This design was run with modified .lib files in place of the original ASAP7 PDK's. Gate delays, capacitances and power were changed (see the excerpt below), so these are not the results of the original ASAP7. The PDK's .lef, .gds and wire RC files are unchanged.

--- config.mk ---
export PLATFORM = asap7
export DESIGN_NAME = pps_freq_meter
export DESIGN_NICKNAME = d
export VERILOG_FILES = /design/src/rtl/pps_freq_meter_pkg.sv /design/src/rtl/pps_freq_meter_edge_sync.sv /design/src/rtl/pps_freq_meter.sv
export SDC_FILE = /design/constraint.sdc
export NUM_CORES = 1
export LEC_CHECK = 0
export ABC_AREA = 1
export BUFFER_PORTS_ARGS = -buffer_cell BUFx4_ASAP7_75t_R
export CELL_PAD_IN_SITES_DETAIL_PLACEMENT = 1
export CELL_PAD_IN_SITES_GLOBAL_PLACEMENT = 1
export CORE_ASPECT_RATIO = 2
export CORE_MARGIN = 1.2
export CORE_UTILIZATION = 49
export CORNER = WC
export CTS_CLUSTER_SIZE = 28
export DETAILED_ROUTE_END_ITERATION = 16
export PLACE_DENSITY_LB_ADDON = 0.2
export SLEW_MARGIN = 20
export SYNTH_ARGS = -nofsm -noshare
export SYNTH_HDL_FRONTEND = slang
export SYNTH_SLANG_ARGS = --single-unit
export WC_NLDM_LIB_FILES = /design/modified/asap7sc7p5t_AO_RVT_SS_nldm_211120.lib /design/modified/asap7sc7p5t_INVBUF_RVT_SS_nldm_220122.lib /design/modified/asap7sc7p5t_OA_RVT_SS_nldm_211120.lib /design/modified/asap7sc7p5t_SIMPLE_RVT_SS_nldm_211120.lib /design/modified/asap7sc7p5t_SEQ_RVT_SS_nldm_220123.lib
--- constraint.sdc ---
# times in ps, capacitances in fF
create_clock -name CLK_SYS -period 415 [get_ports CLK_SYS]
set_input_delay 20.75 -clock CLK_SYS [delete_from_list [all_inputs] [get_ports CLK_SYS]]
set_output_delay 20.75 -clock CLK_SYS [all_outputs]
set_load 1 [all_outputs]
--- src/rtl/pps_freq_meter_pkg.sv ---
// Shared definitions for the GPS 1PPS period meter: FSM state encoding and
// default sizing for a nominal 1 MHz-per-second system clock.
package pps_freq_meter_pkg;

    localparam int DEF_CNT_W      = 24;
    localparam int DEF_MIN_PERIOD = 900_000;
    localparam int DEF_TIMEOUT    = 1_100_000;
    localparam int NOMINAL_COUNT  = 1_000_000;

    typedef enum logic {
        WAIT_FIRST = 1'b0,
        COUNT      = 1'b1
    } state_t;

endpackage

--- src/rtl/pps_freq_meter_edge_sync.sv ---
// Brings the asynchronous 1PPS into CLK_SYS with a 2-flop synchronizer and
// produces a single-cycle rising-edge strobe from a history flop.
module pps_edge_sync (
    input  logic CLK_SYS,
    input  logic CLK_RST,
    input  logic Gps_Pps,
    output logic pps_edge
);

    logic sync_p0;
    logic sync_p1;
    logic hist_p2;

    always_ff @(posedge CLK_SYS or negedge CLK_RST) begin
        if (!CLK_RST) begin
            sync_p0 <= 1'b0;
            sync_p1 <= 1'b0;
            hist_p2 <= 1'b0;
        end else begin
            sync_p0 <= Gps_Pps;
            sync_p1 <= sync_p0;
            hist_p2 <= sync_p1;
        end
    end

    assign pps_edge = sync_p1 & ~hist_p2;

endmodule

--- src/rtl/pps_freq_meter.sv ---
// GPS 1PPS period meter: counts CLK_SYS cycles between accepted PPS edges and
// rejects edges arriving sooner than MIN_PERIOD. Define PPS_TIMEOUT_EN to add
// loss-of-PPS detection after TIMEOUT cycles without an accepted edge.
module pps_freq_meter
    import pps_freq_meter_pkg::*;
#(
    parameter int CNT_W      = DEF_CNT_W,
    parameter int MIN_PERIOD = DEF_MIN_PERIOD,
    parameter int TIMEOUT    = DEF_TIMEOUT
) (
    input  logic             CLK_SYS,
    input  logic             CLK_RST,
    input  logic             Gps_Pps,
    output logic [CNT_W-1:0] Measure_Phase,
    output logic             Measure_Done,
    output logic             Pps_Valid,
    output logic             Pps_Lost
);

    localparam logic [CNT_W-1:0] MIN_CNT = CNT_W'(MIN_PERIOD);

    logic             pps_edge;
    state_t           state_q;
    state_t           state_d;
    logic [CNT_W-1:0] cnt_q;
    logic             start;
    logic             accept;
    logic             done_vld_p0;

    // Counter saturates at all-ones so an overlong period reads as full scale
    function automatic logic [CNT_W-1:0] sat_inc(input logic [CNT_W-1:0] v);
        return (&v) ? v : v + CNT_W'(1);
    endfunction

    pps_edge_sync u_edge_sync (
        .CLK_SYS  (CLK_SYS),
        .CLK_RST  (CLK_RST),
        .Gps_Pps  (Gps_Pps),
        .pps_edge (pps_edge)
    );

`ifdef PPS_TIMEOUT_EN
    localparam logic [CNT_W-1:0] TIMEOUT_CNT = CNT_W'(TIMEOUT);
    logic timeout;
    logic lost_q;
`endif

    always_ff @(posedge CLK_SYS or negedge CLK_RST) begin
        if (!CLK_RST) begin
            state_q <= WAIT_FIRST;
        end else begin
            state_q <= state_d;
        end
    end

    always_comb begin
        state_d = state_q;
        start   = 1'b0;
        accept  = 1'b0;
`ifdef PPS_TIMEOUT_EN
        timeout = 1'b0;
`endif
        case (state_q)
            WAIT_FIRST: begin
                if (pps_edge) begin
                    start   = 1'b1;
                    state_d = COUNT;
                end
            end
            COUNT: begin
                // A qualifying edge beats a coincident timeout
                if (pps_edge && (cnt_q >= MIN_CNT)) begin
                    accept = 1'b1;
                end
`ifdef PPS_TIMEOUT_EN
                else if (cnt_q >= TIMEOUT_CNT) begin
                    timeout = 1'b1;
                    state_d = WAIT_FIRST;
                end
`endif
            end
            default: state_d = WAIT_FIRST;
        endcase
    end

    always_ff @(posedge CLK_SYS or negedge CLK_RST) begin
        if (!CLK_RST) begin
            cnt_q <= '0;
        end else if (start || accept) begin
            cnt_q <= CNT_W'(1);
`ifdef PPS_TIMEOUT_EN
        end else if (timeout) begin
            cnt_q <= '0;
`endif
        end else if (state_q == COUNT) begin
            cnt_q <= sat_inc(cnt_q);
        end
    end

    // Stage p0: latch the period; Measure_Done follows one cycle later
    always_ff @(posedge CLK_SYS or negedge CLK_RST) begin
        if (!CLK_RST) begin
            Measure_Phase <= '0;
            done_vld_p0   <= 1'b0;
            Measure_Done  <= 1'b0;
            Pps_Valid     <= 1'b0;
        end else begin
            done_vld_p0  <= accept;
            Measure_Done <= done_vld_p0;
            if (accept) begin
                Measure_Phase <= cnt_q;
                Pps_Valid     <= 1'b1;
            end
`ifdef PPS_TIMEOUT_EN
            else if (timeout) begin
                Pps_Valid <= 1'b0;
            end
`endif
        end
    end

`ifdef PPS_TIMEOUT_EN
    always_ff @(posedge CLK_SYS or negedge CLK_RST) begin
        if (!CLK_RST) begin
            lost_q <= 1'b0;
        end else if (accept) begin
            lost_q <= 1'b0;
        end else if (timeout) begin
            lost_q <= 1'b1;
        end
    end

    assign Pps_Lost = lost_q;
`else
    assign Pps_Lost = 1'b0;
`endif

endmodule
--- asap7_excerpts/config.mk ---
# Some lines of asap7/config.mk
# The design's config.mk overrides what is set with ?=.
export DONT_USE_CELLS          = *x1p*_ASAP7* *xp*_ASAP7*
export DONT_USE_CELLS          += SDF* ICG*
export IO_PLACER_H             ?= M4
export IO_PLACER_V             ?= M5
export MIN_ROUTING_LAYER       ?= M2
export MIN_CLK_ROUTING_LAYER   ?= M4
export MAX_ROUTING_LAYER       ?= M7
--- asap7_excerpts/tech.lef ---
# Some lines of asap7/lef/asap7_tech_1x_201209.lef
LAYER M1
  TYPE ROUTING ;
  DIRECTION VERTICAL ;
  PITCH 0.036 ;
  WIDTH 0.018 ;
END M1
LAYER M2
  TYPE ROUTING ;
  DIRECTION HORIZONTAL ;
  WIDTH 0.018 ;
  PITCH 0.045 0.036 ;
END M2
LAYER M3
  TYPE ROUTING ;
  DIRECTION VERTICAL ;
  PITCH 0.036 ;
  WIDTH 0.018 ;
END M3
LAYER M4
  TYPE ROUTING ;
  DIRECTION HORIZONTAL ;
  PITCH 0.048 ;
  WIDTH 0.024 ;
END M4
LAYER M5
  TYPE ROUTING ;
  DIRECTION VERTICAL ;
  PITCH 0.048 ;
  WIDTH 0.024 ;
END M5
LAYER M6
  TYPE ROUTING ;
  DIRECTION HORIZONTAL ;
  PITCH 0.064 ;
  WIDTH 0.032 ;
END M6
LAYER M7
  TYPE ROUTING ;
  DIRECTION VERTICAL ;
  PITCH 0.064 ;
  WIDTH 0.032 ;
  TYPE ROUTING ;
  DIRECTION VERTICAL ;
END M7
# Some lines of asap7/lef/asap7sc7p5t_28_R_1x_220121a.lef
SITE asap7sc7p5t
  CLASS CORE ;
  SIZE 0.054 BY 0.270 ;
END asap7sc7p5t
--- asap7_excerpts/setRC.tcl ---
# Some lines of asap7/setRC.tcl
# Resistance in kohm and capacitance in fF, per um of wire. Final timing uses extracted values instead.
set_layer_rc -layer M2 -resistance 4.62311E-02 -capacitance 1.84542E-01
set_layer_rc -layer M3 -resistance 3.63251E-02 -capacitance 1.53955E-01
set_layer_rc -layer M4 -resistance 2.03083E-02 -capacitance 1.89434E-01
set_layer_rc -layer M5 -resistance 1.93005E-02 -capacitance 1.71593E-01
set_layer_rc -layer M6 -resistance 1.18619E-02 -capacitance 1.76146E-01
set_layer_rc -layer M7 -resistance 1.25311E-02 -capacitance 1.47030E-01
set_wire_rc -signal -resistance 3.23151E-02 -capacitance 1.73323E-01
set_wire_rc -clock -resistance 5.13971E-02 -capacitance 1.44549E-01
--- asap7_excerpts/modified/cells.lib ---
/* modified .lib: these are not the original PDK's values */
/* An excerpt, not the whole library; the values are the modified ones that the flow read. Cells:
   for some kinds of gate, the type with the most instances after synthesis of run 1. It also covers
   part of the worst setup path after layout of run 1. Some of that path's arcs have their delay
   table, with only the index points near the path's slews and loads. The other tables are samples,
   cut to their first index points. All files have the units and conditions of the first. Other
   cells, attributes and tables are omitted. */
/* /design/modified/asap7sc7p5t_AO_RVT_SS_nldm_211120.lib (modified) */
library (asap7sc7p5t_AO_RVT_SS_nldm_211120) {
  delay_model : table_lookup;
  capacitive_load_unit (1,ff);
  leakage_power_unit : "1pW";
  time_unit : "1ps";
  voltage_unit : "1V";
  nom_voltage : 0.63;
  lu_table_template (delay_template_7x7_x1) {
    variable_1 : input_net_transition;
    variable_2 : total_output_net_capacitance;
  }
  power_lut_template (power_template_7x7_x1) {
    variable_1 : input_transition_time;
    variable_2 : total_output_net_capacitance;
  }
  cell (AOI21x1_ASAP7_75t_R) {
    area : 0.11664;
    leakage_power () {
      value : 3780.33;
    }
    pin (Y) {
      direction : output;
      function : "(!A1 * !B) + (!A2 * !B)";
      timing () {
        related_pin : "A2";
        timing_sense : negative_unate;
        timing_type : combinational;
        cell_rise (delay_template_7x7_x1) {
          index_1 ("5, 10");
          index_2 ("0.72, 1.44");
          values ( \
            "10.8317, 14.1952", \
            "11.8656, 15.2404" \
          );
        }
      }
      internal_power () {
        related_pin : "B";
        when : "(!A1 * !A2)";
        rise_power (power_template_7x7_x1) {
          index_1 ("5, 10, 20");
          index_2 ("0.36, 0.72");
          values ( \
            "0.208678, 0.211233", \
            "0.205082, 0.206437", \
            "0.200931, 0.202265" \
          );
        }
      }
    }
    pin (A1) {
      direction : input;
      capacitance : 0.82356;
    }
    pin (A2) {
      direction : input;
      capacitance : 0.708282;
    }
    pin (B) {
      direction : input;
      capacitance : 0.85308;
    }
  }
}
/* /design/modified/asap7sc7p5t_INVBUF_RVT_SS_nldm_220122.lib (modified) */
library (asap7sc7p5t_INVBUF_RVT_SS_nldm_211120) {
  lu_table_template (delay_template_7x7_x1) {
    variable_1 : input_net_transition;
    variable_2 : total_output_net_capacitance;
  }
  cell (BUFx2_ASAP7_75t_R) {
    area : 0.0729;
    leakage_power () {
      value : 2112.21;
    }
    pin (Y) {
      direction : output;
      function : "A";
    }
    pin (A) {
      direction : input;
      capacitance : 0.51663;
    }
  }
  cell (BUFx3_ASAP7_75t_R) {
    area : 0.08748;
    pin (Y) {
      direction : output;
      function : "A";
      timing () {
        related_pin : "A";
        timing_sense : positive_unate;
        timing_type : combinational;
        cell_fall (delay_template_7x7_x1) {
          index_1 ("10, 20, 40");
          index_2 ("11.52, 23.04");
          values ( \
            "36.8155, 52.1569", \
            "39.7962, 55.1496", \
            "45.421, 60.665" \
          );
        }
      }
    }
    pin (A) {
      direction : input;
      capacitance : 0.599461;
    }
  }
  cell (INVx1_ASAP7_75t_R) {
    area : 0.04374;
    leakage_power () {
      value : 947.592;
    }
    pin (Y) {
      direction : output;
      function : "!A";
      timing () {
        related_pin : "A";
        timing_sense : negative_unate;
        timing_type : combinational;
        cell_fall (delay_template_7x7_x1) {
          index_1 ("10, 20, 40, 80");
          index_2 ("0.72, 1.44, 2.88");
          values ( \
            "8.7335, 11.7233, 17.8449", \
            "11.5895, 15.019, 21.1051", \
            "15.6277, 20.4741, 27.7741", \
            "21.0754, 28.0618, 38.3042" \
          );
        }
      }
    }
    pin (A) {
      direction : input;
      capacitance : 0.538252;
    }
  }
}
/* /design/modified/asap7sc7p5t_OA_RVT_SS_nldm_211120.lib (modified) */
library (asap7sc7p5t_OA_RVT_SS_nldm_211120) {
  lu_table_template (delay_template_7x7_x1) {
    variable_1 : input_net_transition;
    variable_2 : total_output_net_capacitance;
  }
  cell (OAI21x1_ASAP7_75t_R) {
    area : 0.11664;
    leakage_power () {
      value : 3722.96;
    }
    pin (Y) {
      direction : output;
      function : "(!A1 * !A2) + (!B)";
      timing () {
        related_pin : "A1";
        timing_sense : negative_unate;
        timing_type : combinational;
        cell_rise (delay_template_7x7_x1) {
          index_1 ("5, 10");
          index_2 ("0.72, 1.44");
          values ( \
            "15.2632, 19.9862", \
            "16.6881, 21.3887" \
          );
        }
      }
    }
    pin (A1) {
      direction : input;
      capacitance : 0.853439;
    }
    pin (A2) {
      direction : input;
      capacitance : 0.725725;
    }
    pin (B) {
      direction : input;
      capacitance : 0.969075;
    }
  }
}
/* /design/modified/asap7sc7p5t_SIMPLE_RVT_SS_nldm_211120.lib (modified) */
library (asap7sc7p5t_SIMPLE_RVT_SS_nldm_211120) {
  lu_table_template (delay_template_7x7_x1) {
    variable_1 : input_net_transition;
    variable_2 : total_output_net_capacitance;
  }
  power_lut_template (power_template_7x7_x1) {
    variable_1 : input_transition_time;
    variable_2 : total_output_net_capacitance;
  }
  cell (AND2x4_ASAP7_75t_R) {
    area : 0.1458;
    pin (Y) {
      direction : output;
      function : "(A * B)";
      timing () {
        related_pin : "B";
        timing_sense : positive_unate;
        timing_type : combinational;
        cell_fall (delay_template_7x7_x1) {
          index_1 ("5, 10, 20, 40, 80");
          index_2 ("2.88, 5.76");
          values ( \
            "19.91, 23.2232", \
            "21.0385, 24.4235", \
            "23.6662, 27.0402", \
            "28.8316, 32.116", \
            "36.7425, 40.3225" \
          );
        }
      }
    }
    pin (A) {
      direction : input;
      capacitance : 0.724138;
    }
    pin (B) {
      direction : input;
      capacitance : 0.695303;
    }
  }
  cell (AND3x1_ASAP7_75t_R) {
    area : 0.08748;
    leakage_power () {
      value : 2789.43;
    }
    pin (Y) {
      direction : output;
      function : "(A * B * C)";
      internal_power () {
        related_pin : "C";
        rise_power (power_template_7x7_x1) {
          index_1 ("5, 10");
          index_2 ("0.72, 1.44, 2.88");
          values ( \
            "0.125195, 0.129847, 0.134631", \
            "0.122207, 0.126756, 0.131535" \
          );
        }
      }
    }
    pin (A) {
      direction : input;
      capacitance : 0.416988;
    }
    pin (B) {
      direction : input;
      capacitance : 0.388461;
    }
    pin (C) {
      direction : input;
      capacitance : 0.387861;
    }
  }
  cell (NAND2x1_ASAP7_75t_R) {
    area : 0.08748;
    leakage_power () {
      value : 2406.96;
    }
    pin (Y) {
      direction : output;
      function : "(!A) + (!B)";
      timing () {
        related_pin : "A";
        timing_sense : negative_unate;
        timing_type : combinational;
        cell_rise (delay_template_7x7_x1) {
          index_1 ("5, 10");
          index_2 ("0.72, 1.44");
          values ( \
            "17.6626, 23.2631", \
            "19.6026, 25.2513" \
          );
        }
      }
    }
    pin (A) {
      direction : input;
      capacitance : 0.758417;
    }
    pin (B) {
      direction : input;
      capacitance : 0.758044;
    }
  }
  cell (NOR2x1_ASAP7_75t_R) {
    area : 0.08748;
    leakage_power () {
      value : 1501.31;
    }
    pin (Y) {
      direction : output;
      function : "(!A * !B)";
      timing () {
        related_pin : "B";
        timing_sense : negative_unate;
        timing_type : combinational;
        cell_fall (delay_template_7x7_x1) {
          index_1 ("20, 40");
          index_2 ("0.72, 1.44, 2.88");
          values ( \
            "14.068, 17.5457, 24.0316", \
            "18.7439, 23.4795, 30.876" \
          );
        }
      }
    }
    pin (A) {
      direction : input;
      capacitance : 0.921401;
    }
    pin (B) {
      direction : input;
      capacitance : 0.936541;
    }
  }
  cell (OR3x1_ASAP7_75t_R) {
    area : 0.08748;
    leakage_power () {
      value : 2487.6;
    }
    pin (Y) {
      direction : output;
      function : "(A) + (B) + (C)";
      timing () {
        related_pin : "A";
        timing_sense : positive_unate;
        timing_type : combinational;
        cell_rise (delay_template_7x7_x1) {
          index_1 ("5, 10");
          index_2 ("0.72, 1.44");
          values ( \
            "20.2133, 25.3341", \
            "22.0458, 27.1917" \
          );
        }
      }
    }
    pin (A) {
      direction : input;
      capacitance : 0.400901;
    }
    pin (B) {
      direction : input;
      capacitance : 0.372959;
    }
    pin (C) {
      direction : input;
      capacitance : 0.37334;
    }
  }
  cell (TIEHIx1_ASAP7_75t_R) {
    area : 0.04374;
    leakage_power () {
      value : 2.68588;
    }
    pin (H) {
      direction : output;
      function : "1";
    }
  }
  cell (XOR2x2_ASAP7_75t_R) {
    area : 0.16038;
    leakage_power () {
      value : 4443.57;
    }
    pin (Y) {
      direction : output;
      function : "(A * !B) + (!A * B)";
      timing () {
        related_pin : "A";
        timing_sense : positive_unate;
        timing_type : combinational;
        when : "!B";
        cell_rise (delay_template_7x7_x1) {
          index_1 ("5, 10");
          index_2 ("1.44, 2.88");
          values ( \
            "22.0297, 26.1015", \
            "23.0011, 27.0642" \
          );
        }
      }
    }
    pin (A) {
      direction : input;
      capacitance : 0.754057;
    }
    pin (B) {
      direction : input;
      capacitance : 0.802029;
    }
  }
}
/* /design/modified/asap7sc7p5t_SEQ_RVT_SS_nldm_220123.lib (modified) */
library (asap7sc7p5t_SEQ_RVT_SS_nldm_220123) {
  lu_table_template (delay_template_7x7) {
    variable_1 : input_net_transition;
    variable_2 : total_output_net_capacitance;
  }
  power_lut_template (passive_power_template_7x1) {
    variable_1 : input_transition_time;
  }
  cell (DFFASRHQNx1_ASAP7_75t_R) {
    area : 0.37908;
    leakage_power () {
      value : 6847.51;
    }
    pin (QN) {
      direction : output;
      function : "IQN";
      timing () {
        related_pin : "CLK";
        timing_sense : non_unate;
        timing_type : rising_edge;
        cell_fall (delay_template_7x7) {
          index_1 ("20, 40, 80");
          index_2 ("2.88, 5.76");
          values ( \
            "95.2067, 113.081", \
            "101.222, 119.084", \
            "110.838, 128.718" \
          );
        }
      }
    }
    pin (CLK) {
      direction : input;
      capacitance : 0.438322;
      internal_power () {
        when : "(!D * !RESETN * !SETN * !QN)";
        rise_power (passive_power_template_7x1) {
          index_1 ("5, 10");
          values ( \
            "0.350242, 0.347648" \
          );
        }
      }
    }
    pin (D) {
      direction : input;
      capacitance : 0.533089;
    }
    pin (RESETN) {
      direction : input;
      capacitance : 0.711065;
    }
    pin (SETN) {
      direction : input;
      capacitance : 1.03667;
    }
    ff (IQN,IQNN) {
      clear : "!SETN";
      clocked_on : "CLK";
      next_state : "!D";
      preset : "!RESETN";
    }
  }
}
# results with the modified .lib
Word level (Yosys, flattened, before mapping)
Index checks and enable logic that the tools add are counted.
- register bits: 55
- output and inout bits: 27
- logic and storage cells: 27
- add/subtract/negate cells: 1
- magnitude comparators: 1
- equality and inequality tests: 1
- muxes and demuxes: 8
- bitwise logic cells: 2
- reduce and logical (&&, ||, !) cells: 5
- operators with widths (cell ; number):
    $mux 24 ; 3
    $add 24x1->24 const B ; 1
    $ge 24x20->1 const B ; 1
    $reduce_and 24->1 ; 1
    $mux 1 ; 5
    $ne 2x2->1 const B ; 1
    $reduce_and 2->1 ; 1
    $reduce_bool 2->1 ; 1
    $and 1x1->1 ; 1
    $logic_and 1x1->1 ; 1
    $logic_or 1x1->1 ; 1
    $not 1->1 ; 1

Depth between registers and ports, before layout
Gate-level depths: netlist of run 1.
- depth in word-level cells: 8
- depth in mapped cells: 13
- depth with buffers taken out: 11

By module
Synthesis of run 1 repeated with hierarchy kept, for this count alone.
- cell total of the unflattened synthesis: 357
- area, all modules: 48.420 um2
- modules (own cells, without submodules) (module ; times used ; cells each ; area each (um2) ; seq. area each (um2)):
    pps_freq_meter ; 1 ; 349 ; 46.933 ; 19.712
    pps_edge_sync ; 1 ; 8 ; 1.487 ; 1.137

Worst setup path after synthesis of run 1
OpenSTA, ideal clock, no wires.
- path type: register to register
- start: register cnt_q[17]
- end: register Measure_Phase[17]
- setup time: 27.8 ps
- arrival: 330.2 ps
- path slack: 57.0 ps
- stages on the path, launching flop included: 14
- buffers on the path: 2
- period minus slack after synthesis: 358.0 ps
- cells stage by stage: DFFASRHQNx1 > INVx4 > NOR2x1 > AND2x4 > AND2x4 > AOI21x1 > INVx2 > AOI21x1 > INVx3 > AND2x4 > INVx8 > BUFx12f > AO21x1 > BUFx6f
- word-level cells in the longest chain between the ends: 4
- ends and longest elaborated chain (element ; RTL line ; text):
    start: declaration ; pps_freq_meter.sv:25 ; logic [CNT_W-1:0] cnt_q;
    start signal: assignment ; pps_freq_meter.sv:96 ; cnt_q <= sat_inc(cnt_q);
    $ge 24x20->1 ; pps_freq_meter.sv:72 ; if (pps_edge && (cnt_q >= MIN_CNT)) begin
    $logic_and 1x1->1 ; pps_freq_meter.sv:72 ;
    $mux 1 ; pps_freq_meter.sv:72 ;
    $mux 1 ; pps_freq_meter.sv:63 ; case (state_q)
    via accept ; pps_freq_meter.sv:27 ; logic accept;
    end signal: assignment ; pps_freq_meter.sv:111 ; Measure_Phase <= cnt_q;
    end: declaration ; pps_freq_meter.sv:14 ; output logic [CNT_W-1:0] Measure_Phase,
The timed path passes the listed nets, and every way through them passes these cells.
A chain may end at the register's enable or synchronous reset.

Worst setup path in the final report of run 1
- start: register cnt_q[17]
- end: register cnt_q[22]
- word-level cells in the longest chain between the ends: 7
- elaborated cells between the ends (all ways): 13
- classes of those cells: 1 x add/sub; 1 x order compare; 1 x eq/ne; 5 x mux; 5 x reduce/logical
- ends and longest elaborated chain (element ; RTL line ; text):
    $ge 24x20->1 ; pps_freq_meter.sv:72 ;
    $logic_and 1x1->1 ; pps_freq_meter.sv:72 ;
    $mux 1 ; pps_freq_meter.sv:72 ;
    $mux 1 ; pps_freq_meter.sv:63 ;
    $logic_or 1x1->1 ; pps_freq_meter.sv:89 ; end else if (start || accept) begin
    $ne 2x2->1 (no source line) or $reduce_bool 2->1 (tied branches) ; -- ;
    $reduce_and 2->1 (no source line) ; -- ;
Several ways; a longest one is shown, not always the timed one. The select of a mux whose other input is x is not followed.

Use of the excerpt's cells after synthesis of run 1
- instances and area (library cell ; number ; total area (um2)):
    INVx1 ; 65 ; 2.843
    DFFASRHQNx1 ; 55 ; 20.849
    AND3x1 ; 41 ; 3.587
    AOI21x1 ; 36 ; 4.199
    NOR2x1 ; 24 ; 2.100
    BUFx2 ; 12 ; 0.875
    XOR2x2 ; 11 ; 1.764
    BUFx3 ; 11 ; 0.962
    NAND2x1 ; 8 ; 0.700
    AND2x4 ; 3 ; 0.437
    OAI21x1 ; 2 ; 0.233
    OR3x1 ; 1 ; 0.087
    TIEHIx1 ; 1 ; 0.044
    types not in the excerpt (19) ; 85 ; 10.993
    total ; 355 ; 49.674

Slew, load and delay along the final worst setup path of run 1
With extracted wires. A load is pins plus wire; the timer also models wire resistance, so a delay can differ from the table's value at that load.
- path type: register to register
- clock arrival at the launching flip-flop: 68.5 ps
- arcs (library cell ; arc ; edge in and out ; input wire delay (ps) ; slew at the input (ps) ; output load (fF) ; arc delay (ps) ; output arrival (ps)):
    DFFASRHQNx1 ; CLK->QN ; rise->fall ; 0.0 ; 36.6 ; 4.99 ; 113.1 ; 181.6
    INVx4 ; A->Y ; fall->rise ; 0.3 ; 72.6 ; 3.82 ; 23.5 ; 205.4
    NOR2x1 ; B->Y ; rise->fall ; 0.4 ; 29.3 ; 0.74 ; 16.4 ; 222.1
    AND2x4 ; B->Y ; fall->fall ; 0.0 ; 26.9 ; 1.31 ; 23.6 ; 245.8
    AND2x4 ; B->Y ; fall->fall ; 0.1 ; 8.4 ; 1.02 ; 18.5 ; 264.3
    AOI21x1 ; A2->Y ; fall->rise ; 0.1 ; 7.7 ; 1.31 ; 14.1 ; 278.6
    INVx2 ; A->Y ; rise->fall ; 0.1 ; 21.8 ; 1.75 ; 12.1 ; 290.8
    AOI21x1 ; B->Y ; fall->rise ; 0.1 ; 12.3 ; 2.34 ; 20.2 ; 311.2
    AOI21x1 ; A2->Y ; rise->fall ; 0.1 ; 32.3 ; 3.37 ; 21.6 ; 332.9
    BUFx3 ; A->Y ; fall->fall ; 0.2 ; 30.2 ; 14.59 ; 45.6 ; 378.7
    AOI21x1 ; B->Y ; fall->rise ; 2.8 ; 48.6 ; 0.57 ; 17.9 ; 399.4
    INVx1 ; A->Y ; rise->fall ; 0.0 ; 20.9 ; 0.99 ; 13.0 ; 412.5
    NOR2x1 ; B->Y ; fall->rise ; 0.0 ; 13.3 ; 0.64 ; 12.7 ; 425.2
- arrival: 425.2 ps
- required time: 458.8 ps
- path slack: 33.5 ps

# results with the modified .lib
==> results.md, run 1 <==
Die:
- The floorplan step defined a die boundary enclosing 158 um^2.
- The I/O pin total is 30.
- The starting density of the core is 50.0%.
- The placeable core region is a little under 100 um^2.
- The die is ~17 um tall.
- The number of cell rows is 52.
- The width of the chip is 9.52 um.

Synth:
- The most frequent cell after synthesis is INVx1_ASAP7_75t_R.
- The synthesized area divided by synthesized cell count is 0.140 um^2.
- The total of flip-flops plus latches after synthesis is 55.
- The share of flip-flops with an asynchronous set or reset after synthesis is 100%.
- Ranked by total cell area, the synthesized netlist is headed by DFFASRHQNx1_ASAP7_75t_R, AOI21x1_ASAP7_75t_R, AND3x1_ASAP7_75t_R, AOI211x1_ASAP7_75t_R, INVx1_ASAP7_75t_R.
- The post-synthesis compound-gate area fraction is 19.1%.
- In this run the cell area of the synthesized design comes to 49.7 um^2.
- The simple-gate area share of the yosys netlist is 19.9%.
- The post-synthesis cell count is 355.
- The part of the Yosys area used for sequential elements is 42.0%.
- After synthesis, the largest family of logic cells by area is simple AND/OR/NAND/NOR gates.
- The distinct cell type count after synthesis is 32.
- By count the netlist is led by INVx1_ASAP7_75t_R, DFFASRHQNx1_ASAP7_75t_R, AND3x1_ASAP7_75t_R.
- The largest total area in the synthesized netlist belongs to DFFASRHQNx1_ASAP7_75t_R.
- Among all flip-flop cells after synthesis, the most frequent one is DFFASRHQNx1_ASAP7_75t_R.
- The XOR/XNOR share of the synthesized area is under 10%.
- Of the post-synthesis cell area, the dominant cell type holds 42.0%.
- The number of warning messages in the yosys log is 1.
- The synthesized netlist devotes 0% of its cell area to adder and majority cells.

Route:
- The routed design uses 590 um of M3 wire.
- The final route contains 3089 vias.
- The M4 routed wirelength is 41 um.
- The first-pass detailed-route iteration total is 4.
- The final routed wirelength across all metal layers is ~970 um.
- Dividing the detail-routed wire length by the instance count gives approximately 1.8 um.
- The M2 routed wirelength after detailed routing is 306 um.
- After detailed routing, the number of vias per cell comes to 5.81.
- The detail route stage leaves a number of antenna-violating nets equal to 0.
- The violation count after the first detailed-routing iteration is 12.
- The DRC violation count after routing is 0.

Setup path:
- The largest fanout on the critical path is 15.
- The required time at the endpoint of the critical path is approximately 460 ps.
- The kind of cell with the highest combined delay along the critical path is flip-flops.
- Traced cell by cell, the critical path runs through INVx4 > NOR2x1 > AND2x4 > AND2x4 > AOI21x1 > INVx2 > AOI21x1 > AOI21x1 > BUFx3 > AOI21x1 > INVx1 > NOR2x1.
- STA classifies the critical path startpoint as a register.
- The cell with the largest stage delay on the worst path is DFFASRHQNx1_ASAP7_75t_R.
- The path type of the worst setup path is reg2reg.
- On the worst path, the slowest cell contributes a delay of 113 ps.
- The worst setup path is captured at a register.
- The cell that appears most often on the critical path is AOI21x1_ASAP7_75t_R.
- The data arrival time at the worst-slack endpoint is 425 ps.
- The number of buffers and inverters on the critical path is 4.

STA:
- The final worst setup slack is around 34 ps.
- Setup repair after global routing left no endpoint under its margin.
- Setup violations remaining at the end of the flow were counted as 0.
- The final hold violation count came to 0.
- The clock period could shrink to 381 ps.
- The maximum clock skew at final layout is 6.05 ps.
- The number of slew-limit violations in the final report is 0.
- Summed over all failing endpoints, the final setup total negative slack is 0 ps.
- The tightest slew margin relative to the limit is roughly 54%.
- For the pin with the worst max-slew slack, the measured transition is 148 ps.
- Dividing the final minimum period by the clock period gives 91.9%.
- For this run, the top clock speed supported by timing is 2620 MHz.

Placement:
- The half-perimeter wire length after detailed placement is approximately 740 um.
- The final weighted congestion in routability-driven placement is 0.514.
- During placement, the flow inserted port buffers numbering 28.
- The pre-CTS setup slack is 40.5 ps.

Min path:
- The class of the most critical hold timing path is in2async.

Cells and area:
- The fill cell total of the finished layout is 743.
- The post-route netlist has 22.2% of its cells at a drive strength greater than 1.
- The number of diodes added for antenna fixing is 0.
- From synthesis to final layout, the design area changed by 13.1%.
- Once layout is complete, the utilization of the core stands at a little under three fifths.
- The total number of nets in the final design is 431.

GRT:
- The total congestion overflow is 0.
- The wire length of the first global-routing pass is ~1600 um.
- Entering global routing, the biggest net connects 49 pins.
- The number of global-route vias before repair came to roughly 3200.
- Global routing consumed, over all layers together, 7.85% of the routing resources.

Power:
- The post-layout total power is approximately 510 uW.
- The analysis attributes to cell leakage a power of 0.972 uW.
- Power spread over the standard cell area amounts to 9110 nW/um^2.
- The worst-case IR drop observed on VDD is 0.00209 V.

CTS:
- The H-tree was split into 2 levels.
- Counting along the longest clock path gives a buffer depth of 2.
- After clock tree synthesis, the clock-pin slew on the worst setup and hold paths is 38 ps.
- The root buffer cell is BUFx4_ASAP7_75t_R.
- After clock tree synthesis, the setup repair step added 0 buffers.
- The insertion delay of the later-clocked pin in the worst-skew pair is 70 ps.
- The clock drives 55 sinks.
- The CTS tree is built.
- The number of CTS-inserted buffers is 5.

Flow run:
- The total of max-cap violations is 0.

Run status:
- The flow ran to the end, and the final reports show no timing, DRC or antenna violations.
-- sequential cells by signal (all words and copies together) (netlist names) --
register and flops:
cnt_q 24, u_edge_sync.sync_p0 1, Pps_Valid 1, done_vld_p0 1, Measure_Phase 24, u_edge_sync.hist_p2 1
state_q 1, Measure_Done 1, u_edge_sync.sync_p1 1
-- what timing repair did --
action	CTS	global route
hold buffers	6	0
resized for setup	0	0
endpoints found under the setup margin	0	0
endpoints found under the hold margin	56	0
-- placed cells by master (no fill, tap or decap), types with 2 or more instances in the layout --
| cell | synthesis | final |
|---|---|---|
| AND2x2_ASAP7_75t_R | 13 | 13 |
| AND2x4_ASAP7_75t_R | 3 | 3 |
| AND3x1_ASAP7_75t_R | 41 | 41 |
| AND4x1_ASAP7_75t_R | 6 | 6 |
| AO21x1_ASAP7_75t_R | 21 | 21 |
| AOI211x1_ASAP7_75t_R | 17 | 17 |
| AOI21x1_ASAP7_75t_R | 36 | 36 |
| BUFx2_ASAP7_75t_R | 12 | 16 |
| BUFx3_ASAP7_75t_R | 11 | 2 |
| BUFx4_ASAP7_75t_R | 0 | 33 |
| BUFx6f_ASAP7_75t_R | 9 | 2 |
| DFFASRHQNx1_ASAP7_75t_R | 55 | 55 |
| INVx1_ASAP7_75t_R | 65 | 65 |
| INVx2_ASAP7_75t_R | 2 | 2 |
| INVx3_ASAP7_75t_R | 1 | 2 |
| NAND2x1_ASAP7_75t_R | 8 | 8 |
| NAND2x2_ASAP7_75t_R | 2 | 2 |
| NOR2x1_ASAP7_75t_R | 24 | 24 |
| OAI21x1_ASAP7_75t_R | 2 | 2 |
| TIEHIx1_ASAP7_75t_R | 1 | 55 |
| XOR2x2_ASAP7_75t_R | 11 | 11 |
-- power by group --
| group | switching (uW) | internal, uW | leakage (uW) |
|---|---|---|---|
| logic | 93.3 | 99.3 | 0.761 |
| registers | 21.7 | 225 | 0.194 |
| clock network | 38.9 | 32.8 | 0.0170 |
| total | 154 | 357 | 0.972 |
-- cell type report --
cell class / instances / area, um^2 / area share [%]
multi-input combinational: 192 / 21.3 / 37.8
sequential: 55 / 20.8 / 37.1
timing repair buffer: 48 / 4.49 / 7.99
inverter: 70 / 3.27 / 5.81
tap: 104 / 3.03 / 5.40
tie: 56 / 2.45 / 4.36
clock buffer: 6 / 0.773 / 1.37
clock inverter: 1 / 0.0729 / 0.130
-- logic make-up (layout without fill, tap and decap cells) --
kind of cell / count (synthesis) / after routing
xor gates and xnor gates: 12 / 12
other: 2 / 56
and+or+nand+nor: 103 / 103
AOI/OAI and AO/OA: 77 / 77
buffers and inverters: 106 / 125
DFF: 55 / 55
-- worst reg2reg max path, delay by kind of cell, from the launching register on --
kind,cells,stage delay (ps)
flip-flops,1,113
buffers and inverters,4,95
AO/OA/AOI/OAI,4,77
AND/OR/NAND/NOR,4,72
-- metal layers --
| metal | share of wire (%) | global-route usage, % | vias up |
|---|---|---|---|
| M6 | 0 | 0 | 0 |
| M2 | 31 | 13.7 | 1764 |
| M7 | 0 | 0 | - |
| M4 | 4.2 | 1.23 | 29 |
| M1 | - | - | 1198 |
| M3 | 61 | 19.7 | 98 |
| M5 | 3.4 | 2.60 | 0 |
-- metrics by stage --
step / instance area, um^2 / instances / hold WS [ps]
6_report: 56.2 / 532 / 11.7
5_1_grt: 56.2 / 532 / 14.6
4_1_cts: 56.2 / 532 / 11.2
3_5_place_dp: 54.9 / 519 / 34.3
3_3_place_gp: 54.9 / 519 / 34.3
2_1_floorplan: 52.0 / 409 / -3.83
-- worst paths after layout --
path / startpoint / to / slack [ps] / depth (start not counted)
max: cnt_q[17] / cnt_q[22] / 34 / 12
min: CLK_RST / cnt_q[2] / 12 / 3
max reg2reg: cnt_q[17] / cnt_q[22] / 34 / 12
min reg2reg: u_edge_sync.sync_p0 / u_edge_sync.sync_p1 / 58 / 1
max in group asynchronous: CLK_RST / cnt_q[23] / 313 / 4
min in group CLK_SYS: Gps_Pps / u_edge_sync.sync_p0 / 17 / 4
No activity file was read; power rests on OpenSTA's default activity.
==> run 2, diff against run 1 <==
--- a/config.mk
+++ b/config.mk
@@ -19,5 +19,7 @@
 export SLEW_MARGIN = 20
 export SYNTH_ARGS = -nofsm -noshare
 export SYNTH_HDL_FRONTEND = slang
+export SYNTH_HIERARCHICAL = 1
+export SYNTH_MINIMUM_KEEP_SIZE = 0
 export SYNTH_SLANG_ARGS = --single-unit
 export WC_NLDM_LIB_FILES = /design/modified/asap7sc7p5t_AO_RVT_SS_nldm_211120.lib /design/modified/asap7sc7p5t_INVBUF_RVT_SS_nldm_220122.lib /design/modified/asap7sc7p5t_OA_RVT_SS_nldm_211120.lib /design/modified/asap7sc7p5t_SIMPLE_RVT_SS_nldm_211120.lib /design/modified/asap7sc7p5t_SEQ_RVT_SS_nldm_220123.lib
# results with the modified .lib
==> results.md, run 2 <==
CTS:
- The clock net in this run drives a total of 55 sinks.
- For the worst-skew pair, the clock arrives at the later sink with an insertion delay of 68 ps.
- The total of cells resized after clock tree synthesis is 0.
- The number of CTS-inserted buffers is 5.
- The clock passes through at most 2 buffers.
- TritonCTS built the clock tree.
- After clock tree synthesis, the clock-pin slew on the worst setup and hold paths is 35 ps.
- In this run the number of H-tree levels came out at 2.
- CTS placed an instance of BUFx4_ASAP7_75t_R at the clock tree root.

Placement:
- The final weighted congestion in routability-driven placement is roughly 0.52.
- Once placement completed, the tool counted placed cells totaling just over 500.
- The placed instances occupy a cell area of between 50 and 60 um^2.
- The half-perimeter wire length after detailed placement is 746 um.
- The count of port buffers added during placement is 28.

Setup path:
- The critical path is of the reg2reg type.
- The largest incremental delay on the critical path is 103 ps.
- The startpoint identified for the worst register-to-register timing path is cnt_q[17].
- The number of buffer and inverter instances along the worst setup path is 2.
- STA classifies the critical path startpoint as a register.
- Grouping stages by cell kind, the critical path spends the most delay in flip-flops.
- Traced cell by cell, the critical path runs through INVx4 > NOR2x2 > AND2x4 > AND2x4 > AOI21x1 > AND2x4 > AOI21x1 > BUFx2 > AOI211x1.
- The most numerous cell on the critical path is AND2x4_ASAP7_75t_R.
- Among all stages on the critical path, the largest delay is contributed by DFFASRHQNx1_ASAP7_75t_R.
- The critical register-to-register path endpoint is cnt_q[23].
- The depth of the worst register-to-register path is 9.
- The required time at the endpoint of the critical path is 455 ps.
- The data arrival time at the worst-slack endpoint is a little over 400 ps.
- STA classifies the critical path endpoint as a register.
- The worst register-to-register path has a setup slack of between 40 and 50 ps.
- The largest fanout on the critical path is 9.

Cells and area:
- Fill cells in the final layout number just over 700.
- The synthesis-to-layout area growth is 15.1%.
- The filler-free cell count of the finished design is 529.
- The largest registers in the layout are Measure_Phase (24), cnt_q (24).
- After routing the design area is around 56 um^2.
- The net count of the finished layout is 430.
- 0 antenna diodes ended up in the layout.
- The top cell types in the final layout, fill and taps aside, are DFFASRHQNx1_ASAP7_75t_R, TIEHIx1_ASAP7_75t_R, INVx1_ASAP7_75t_R.
- Cells with a size suffix above 1 make up 24.1% of the layout.
- The final design utilization is 58.1%.

GRT:
- Entering global routing, the biggest net connects 50 pins.
- In the global route stage, overall resource usage came out at 7.92%.
- The number of global-route vias before repair is 3168.
- The wire length of the first global-routing pass is 1550 um.
- The total congestion overflow is 0.

Power:
- The power density relative to cell area is 7340 nW/um^2.
- The maximum ir drop on the vdd rail is 0.00247 V.
- The standby leakage power is about 1.0 uW.

Route:
- The first-pass detailed-route iteration total is 4.
- The remaining antenna violation count is 0.
- Across all layers, the routed design uses 3048 vias.
- In the detailed route, the total length drawn on M4 is 40 um.
- After detailed routing, the number of remaining DRC violations is 0.
- The final routed wirelength across all metal layers is 948 um.
- The wire length on M3 is 586 um.
- The violation count after the first detailed-routing iteration is 22.
- After detailed routing, the number of vias per cell comes to 5.76.
- The detail-routed net length per standard cell is approximately 1.8 um.
- The detailed router put a total of between 300 and 400 um of wire on M2.

Synth:
- Of the synthesized area, sequential elements account for 43.1%.
- For this run, the leading register cell type out of synthesis is DFFASRHQNx1_ASAP7_75t_R.
- The post-synthesis cell count is 357.
- The synthesized design spends more area on one cell type than any other, namely DFFASRHQNx1_ASAP7_75t_R.
- The share of flip-flops with an asynchronous set or reset after synthesis is between 90% and 100%.
- By count the netlist is led by DFFASRHQNx1_ASAP7_75t_R, INVx1_ASAP7_75t_R, AND3x1_ASAP7_75t_R.
- The area share of the largest cell type after synthesis is 43.1%.
- Ranked by total cell area, the synthesized netlist is headed by DFFASRHQNx1_ASAP7_75t_R, AND3x1_ASAP7_75t_R, AOI21x1_ASAP7_75t_R, XOR2x2_ASAP7_75t_R, AO21x1_ASAP7_75t_R.
- The synthesized area divided by synthesized cell count is 0.136 um^2.
- Among all cell types in the netlist, the one instantiated most often is DFFASRHQNx1_ASAP7_75t_R.
- The cell area after synthesis is 48.4 um^2.
- The distinct cell type count after synthesis is 27.
- The number of warning messages in the yosys log is 33.
- The total of flip-flops plus latches after synthesis is 55.

Die:
- The initial utilization of the core area, before any placement, comes to between 50% and 60%.
- During I/O placement, the number of pins put on the boundary was 30.
- The floorplan has 51 rows.
- From left edge to right edge, the die measures between 9 and 10 um.
- The vertical die dimension is approximately 16 um.
- The placeable core region is ~96 um^2.
- The floorplan step defined a die boundary enclosing 155 um^2.

STA:
- Setup violations remaining at the end of the flow were counted as 0.
- The highest achievable clock rate is about 2700 MHz.
- The final sum of negative setup slack is 0 ps.
- The number of slew-limit violations in the final report is 0.
- The final hold violation count came to 0.
- The actual slew at the worst max-slew pin is 145 ps.
- Across all hold checks on the routed design, the worst slack comes to between 10 and 15 ps.
- Subtracting the final worst setup slack from the clock period gives 374 ps.
- The final critical path takes up 90.1% of the cycle.
- Setup repair after global routing left no endpoint under its margin.
- The maximum clock skew at final layout is between 4 and 5 ps.
- Headroom to the max-slew limit came out at 54.8%.

Flow run:
- Max-cap violations in this run came to 0.

Min path:
- The class of the most critical hold timing path is in2async.

Run status:
- The flow ran to the end, and the final reports show no timing, DRC or antenna violations.
[run 2: changes by cell type in the layout (fill, tap and decap cells not counted), sizes merged, moves of 5 or more]
cell    before  now
AO21        21   26
AOI211      17    3
AOI22        0    5
INV         71   65
NAND2       10   24
NOR2        25   19
XOR2        11   17
[run 2: power by group]
part,leakage [uW],internal (uW),switching [uW]
Combinational,0.798,72.2,59.5
Clock,0.0177,37.4,36.1
Sequential,0.189,189,14.6
Total,1.00,298,110
[run 2: worst max path at each step]
stage               startpoint   endpoint  slack, ps  cells past startpoint
global placement     cnt_q[17]  cnt_q[23]         50                      9
detailed placement   cnt_q[17]  cnt_q[23]         46                      9
global route         cnt_q[17]  cnt_q[23]         30                      9
floorplan             cnt_q[0]   cnt_q[9]         74                      8
CTS                  cnt_q[17]  cnt_q[23]         40                      9
finish               cnt_q[17]  cnt_q[23]         41                      9
[run 2: layer usage]
metal | global-route usage, % | share of wire, % | vias up
M3 | 20.2 | 62 | 91
M4 | 1.45 | 4.2 | 17
M6 | 0 | 0 | 0
M5 | 1.91 | 1.9 | 0
M7 | 0 | 0 | -
M1 | - | - | 1192
M2 | 14.0 | 32 | 1748
[run 2: final cells by class]
type	count	area, um^2	share of cell area [%]
inverters	65	3.09	5.55
well taps	102	2.97	5.34
flip-flops and latches	55	20.8	37.4
repair buffers	43	4.10	7.35
multi-input cells	201	21.4	38.4
clock buffers	7	0.889	1.60
tie cells	56	2.45	4.40
[run 2: worst reg2reg max path: stages (launching register included)]
cell	delay [ps]
DFFASRHQNx1_ASAP7_75t_R	103
INVx4_ASAP7_75t_R	27
NOR2x2_ASAP7_75t_R	19
AND2x4_ASAP7_75t_R	24
AND2x4_ASAP7_75t_R	18
AOI21x1_ASAP7_75t_R	21
AND2x4_ASAP7_75t_R	27
AOI21x1_ASAP7_75t_R	27
BUFx2_ASAP7_75t_R	56
AOI211x1_ASAP7_75t_R	24
[run 2: logic make-up after synthesis]
logic type                Yosys count  synth area share [%]
and+or+nand+nor                   109                  21.0
DFF                                55                  43.1
buffers and inverters              98                  12.5
other                               3                 0.271
xor gates and xnor gates           18                  5.96
AOI/OAI and AO/OA                  74                  17.2
[run 2: per-stage QoR]
step                setup WS, ps  total power (uW)
finish                      40.9               409
global route                30.4               423
CTS                         40.2               412
detailed placement          46.4               340
global placement            49.7               338
floorplan                   73.6               315
[run 2: repair_timing]
action,4_1_cts,5_1_grt
hold buffers,6,0
setup buffers,0,0
endpoints found under the setup margin,0,0
hold endpoints to repair,56,0
==> run 3, diff against run 2 <==
--- a/config.mk
+++ b/config.mk
@@ -11,11 +11,12 @@
 export CELL_PAD_IN_SITES_GLOBAL_PLACEMENT = 1
 export CORE_ASPECT_RATIO = 2
 export CORE_MARGIN = 1.2
-export CORE_UTILIZATION = 49
+export CORE_UTILIZATION = 30
 export CORNER = WC
 export CTS_CLUSTER_SIZE = 28
 export DETAILED_ROUTE_END_ITERATION = 16
 export PLACE_DENSITY_LB_ADDON = 0.2
+export SKIP_LAST_GASP = 1
 export SLEW_MARGIN = 20
 export SYNTH_ARGS = -nofsm -noshare
 export SYNTH_HDL_FRONTEND = slang
# results with the modified .lib
==> results.md, run 3 (synthesis results as in run 2) <==
Run status:
- The run finished with clean final reports.

STA:
- The highest achievable clock rate is 2510 MHz.
- The worst path needs approximately 400 ps of the cycle, external delays included.
- The count of endpoints failing setup in the final report is 0.
- The final sum of negative setup slack is 0 ps.
- The actual slew at the worst max-slew pin is 156 ps.
- Dividing the final minimum period by the clock period gives 96.0%.
- The maximum clock skew at final layout is 6.48 ps.
- The number of slew-limit violations in the final report is 0.
- In this run the tightest slew margin relative to its limit is 51.3%.
- The final hold violation count is 0.
- Setup repair after global routing left no endpoint under its margin.

Route:
- The overall via count from detail_route is 3111.
- The DRC violation count after routing is 0.
- The remaining antenna violation count is 0.
- After detailed routing, the number of vias per cell comes to 5.53.
- The violation count after the first detailed-routing iteration is 50.
- Dividing the detail-routed wire length by the instance count gives 1.94 um.
- The first-pass detailed-route iteration total is 4.
- The final layout contains routed wiring with a total length of 1100 um.

Setup path:
- The depth of the worst register-to-register path is 8.
- Traced cell by cell, the critical path runs through INVx2 > AND3x1 > AND2x4 > AOI21x1 > AOI21x1 > BUFx2 > AND3x1 > AO21x1.
- The path type of the worst setup path is reg2reg.
- The critical register-to-register path endpoint is Measure_Phase[8].
- For this run, the slowest stage of the critical path takes 106 ps.
- The sort of element at the end of the critical path is a register.
- Broken down by cell family, the worst path's largest delay share belongs to flip-flops.
- The launch instance of the worst register-to-register path is cnt_q[15].
- The largest individual stage delay along the critical path comes from the cell DFFASRHQNx1_ASAP7_75t_R.
- The type of element launching the critical path is a register.
- The data arrival time at the worst-slack endpoint is 445 ps.
- The required time at the endpoint of the critical path is 462 ps.
- The minimum setup slack among reg-to-reg paths is about 17 ps.
- Together, buffers and inverters on the worst path number 2.
- The largest fanout on the critical path is 17.

Placement:
- In this run the tool buffered the top-level ports with 28 buffer cells.
- The instance area at placement is around 55 um^2.
- The half-perimeter wire length after detailed placement is 827 um.
- Routability-driven placement finished with a final weighted congestion of 0.605.

GRT:
- The number of global-route vias before repair came to 3146.
- The wire length of the first global-routing pass is 1690 um.
- The total congestion overflow is 0.
- Entering global routing, the biggest net connects 36 pins.
- The overall routing resource usage is 6.06%.

Die:
- The I/O pin total is 30.
- The starting density of the core is a little under a third.
- The width of the chip is 11.4 um.
- The floorplan step defined a core boundary enclosing 156 um^2.
- The floorplan die area is 232 um^2.
- From bottom edge to top edge, the die measures 20.4 um.
- The number of cell rows is 65.

CTS:
- Counting every sink on the clock net gives 55.
- In this run the clock root is driven by a BUFx4_ASAP7_75t_R.
- The maximum buffer depth of the clock tree is 2.
- The CTS tree is built.
- The insertion delay of the later-clocked pin in the worst-skew pair is 72 ps.
- Buffers inserted during clock tree synthesis total 5.
- The post-CTS setup buffer count is 0.
- The number of buffers inserted by hold repair at cts is 6.
- The total of cells resized after clock tree synthesis is 0.
- The number of H-tree levels is 2.
- After clock tree synthesis, the clock-pin slew on the worst setup and hold paths is 39 ps.

Cells and area:
- The number of diodes added for antenna fixing is 0.
- The sequential cells in the finished layout cover a total of 20.8 um^2.
- After routing the design area is approximately 57 um^2.
- In the final layout, the registers with the most flip-flops are Measure_Phase (24), cnt_q (24).
- The total number of nets in the final design is 435.
- The proportion of layout cells with a drive suffix above 1 is 25.2%.
- The synthesis-to-layout area growth is 17.4%.
- In the layout the commonest cells are DFFASRHQNx1_ASAP7_75t_R, TIEHIx1_ASAP7_75t_R, INVx1_ASAP7_75t_R.
- The footprint of the multi-input gates is 21.4 um^2.
- The fill cell total of the finished layout is around 950.

Power:
- The worst-case IR drop observed on VDD is between 0.0015 and 0.002 V.
- Summed over all cells, the static leakage comes to ~1.0 uW.
- The power density relative to cell area is 7270 nW/um^2.

Min path:
- The class of the most critical hold timing path is in2async.

Flow run:
- The total of max-cap violations is 0.
-- run 3: cell count changes in the layout (fill, tap and decap cells not counted), sizes merged --
| cell | before | now |
|---|---|---|
| BUF | 50 | 54 |
| INV | 65 | 67 |
-- run 3: through the flow --
step           hold slack, ps  instances  worst slack (ps)  utilization, %  total power, uW
5_1_grt                 0.625        563              2.08            36.3              429
3_3_place_gp             34.5        549              21.5            35.5              341
2_1_floorplan           -3.83        410              73.6               -              315
6_report                0.184        563              16.5            36.3              413
4_1_cts                 0.594        563              9.17            36.3              418
3_5_place_dp             34.5        549              14.5            35.5              343
-- run 3: how the worst max path moves through the flow --
stage	cells after the start	start	to	slack [ps]
after floorplan	8	cnt_q[0]	cnt_q[9]	74
after global placement	8	cnt_q[15]	Measure_Phase[22]	22
after detailed placement	8	cnt_q[15]	Measure_Phase[17]	15
after CTS	8	cnt_q[15]	Measure_Phase[8]	9
after global routing	8	cnt_q[15]	Measure_Phase[8]	2
final	8	cnt_q[15]	Measure_Phase[8]	17
-- run 3: layout make-up --
type	count	area share, %
clock inverters	2	0.257
flip-flops and latches	55	36.7
tie cells	56	4.31
repair buffers	48	7.67
multi-input cells	201	37.6
clock buffers	6	1.36
well taps	130	6.67
inverters	65	5.44
-- run 3: worst register-to-register path, stage by stage, from the launching register on --
cell                     delay, ps
DFFASRHQNx1_ASAP7_75t_R        106
INVx2_ASAP7_75t_R               33
AND3x1_ASAP7_75t_R              32
AND2x4_ASAP7_75t_R              19
AOI21x1_ASAP7_75t_R             15
AOI21x1_ASAP7_75t_R             63
BUFx2_ASAP7_75t_R               61
AND3x1_ASAP7_75t_R              30
AO21x1_ASAP7_75t_R              16
-- run 3: where the power goes --
| group | leakage (uW) | switching (uW) | internal (uW) | total (uW) |
|---|---|---|---|---|
| combinational | 0.801 | 60.9 | 72.5 | 134 |
| clock | 0.0184 | 42.3 | 33.6 | 76.0 |
| sequential | 0.189 | 14.5 | 188 | 203 |
-- run 3: layer usage --
| metal | wire, um | GRT usage (%) | vias up |
|---|---|---|---|
| M1 | - | - | 1203 |
| M2 | 356 | 10.5 | 1812 |
| M3 | 664 | 14.9 | 69 |
| M4 | 35 | 1.14 | 27 |
| M5 | 39 | 2.23 | 0 |
| M6 | 0 | 0 | 0 |
| M7 | 0 | 0 | - |
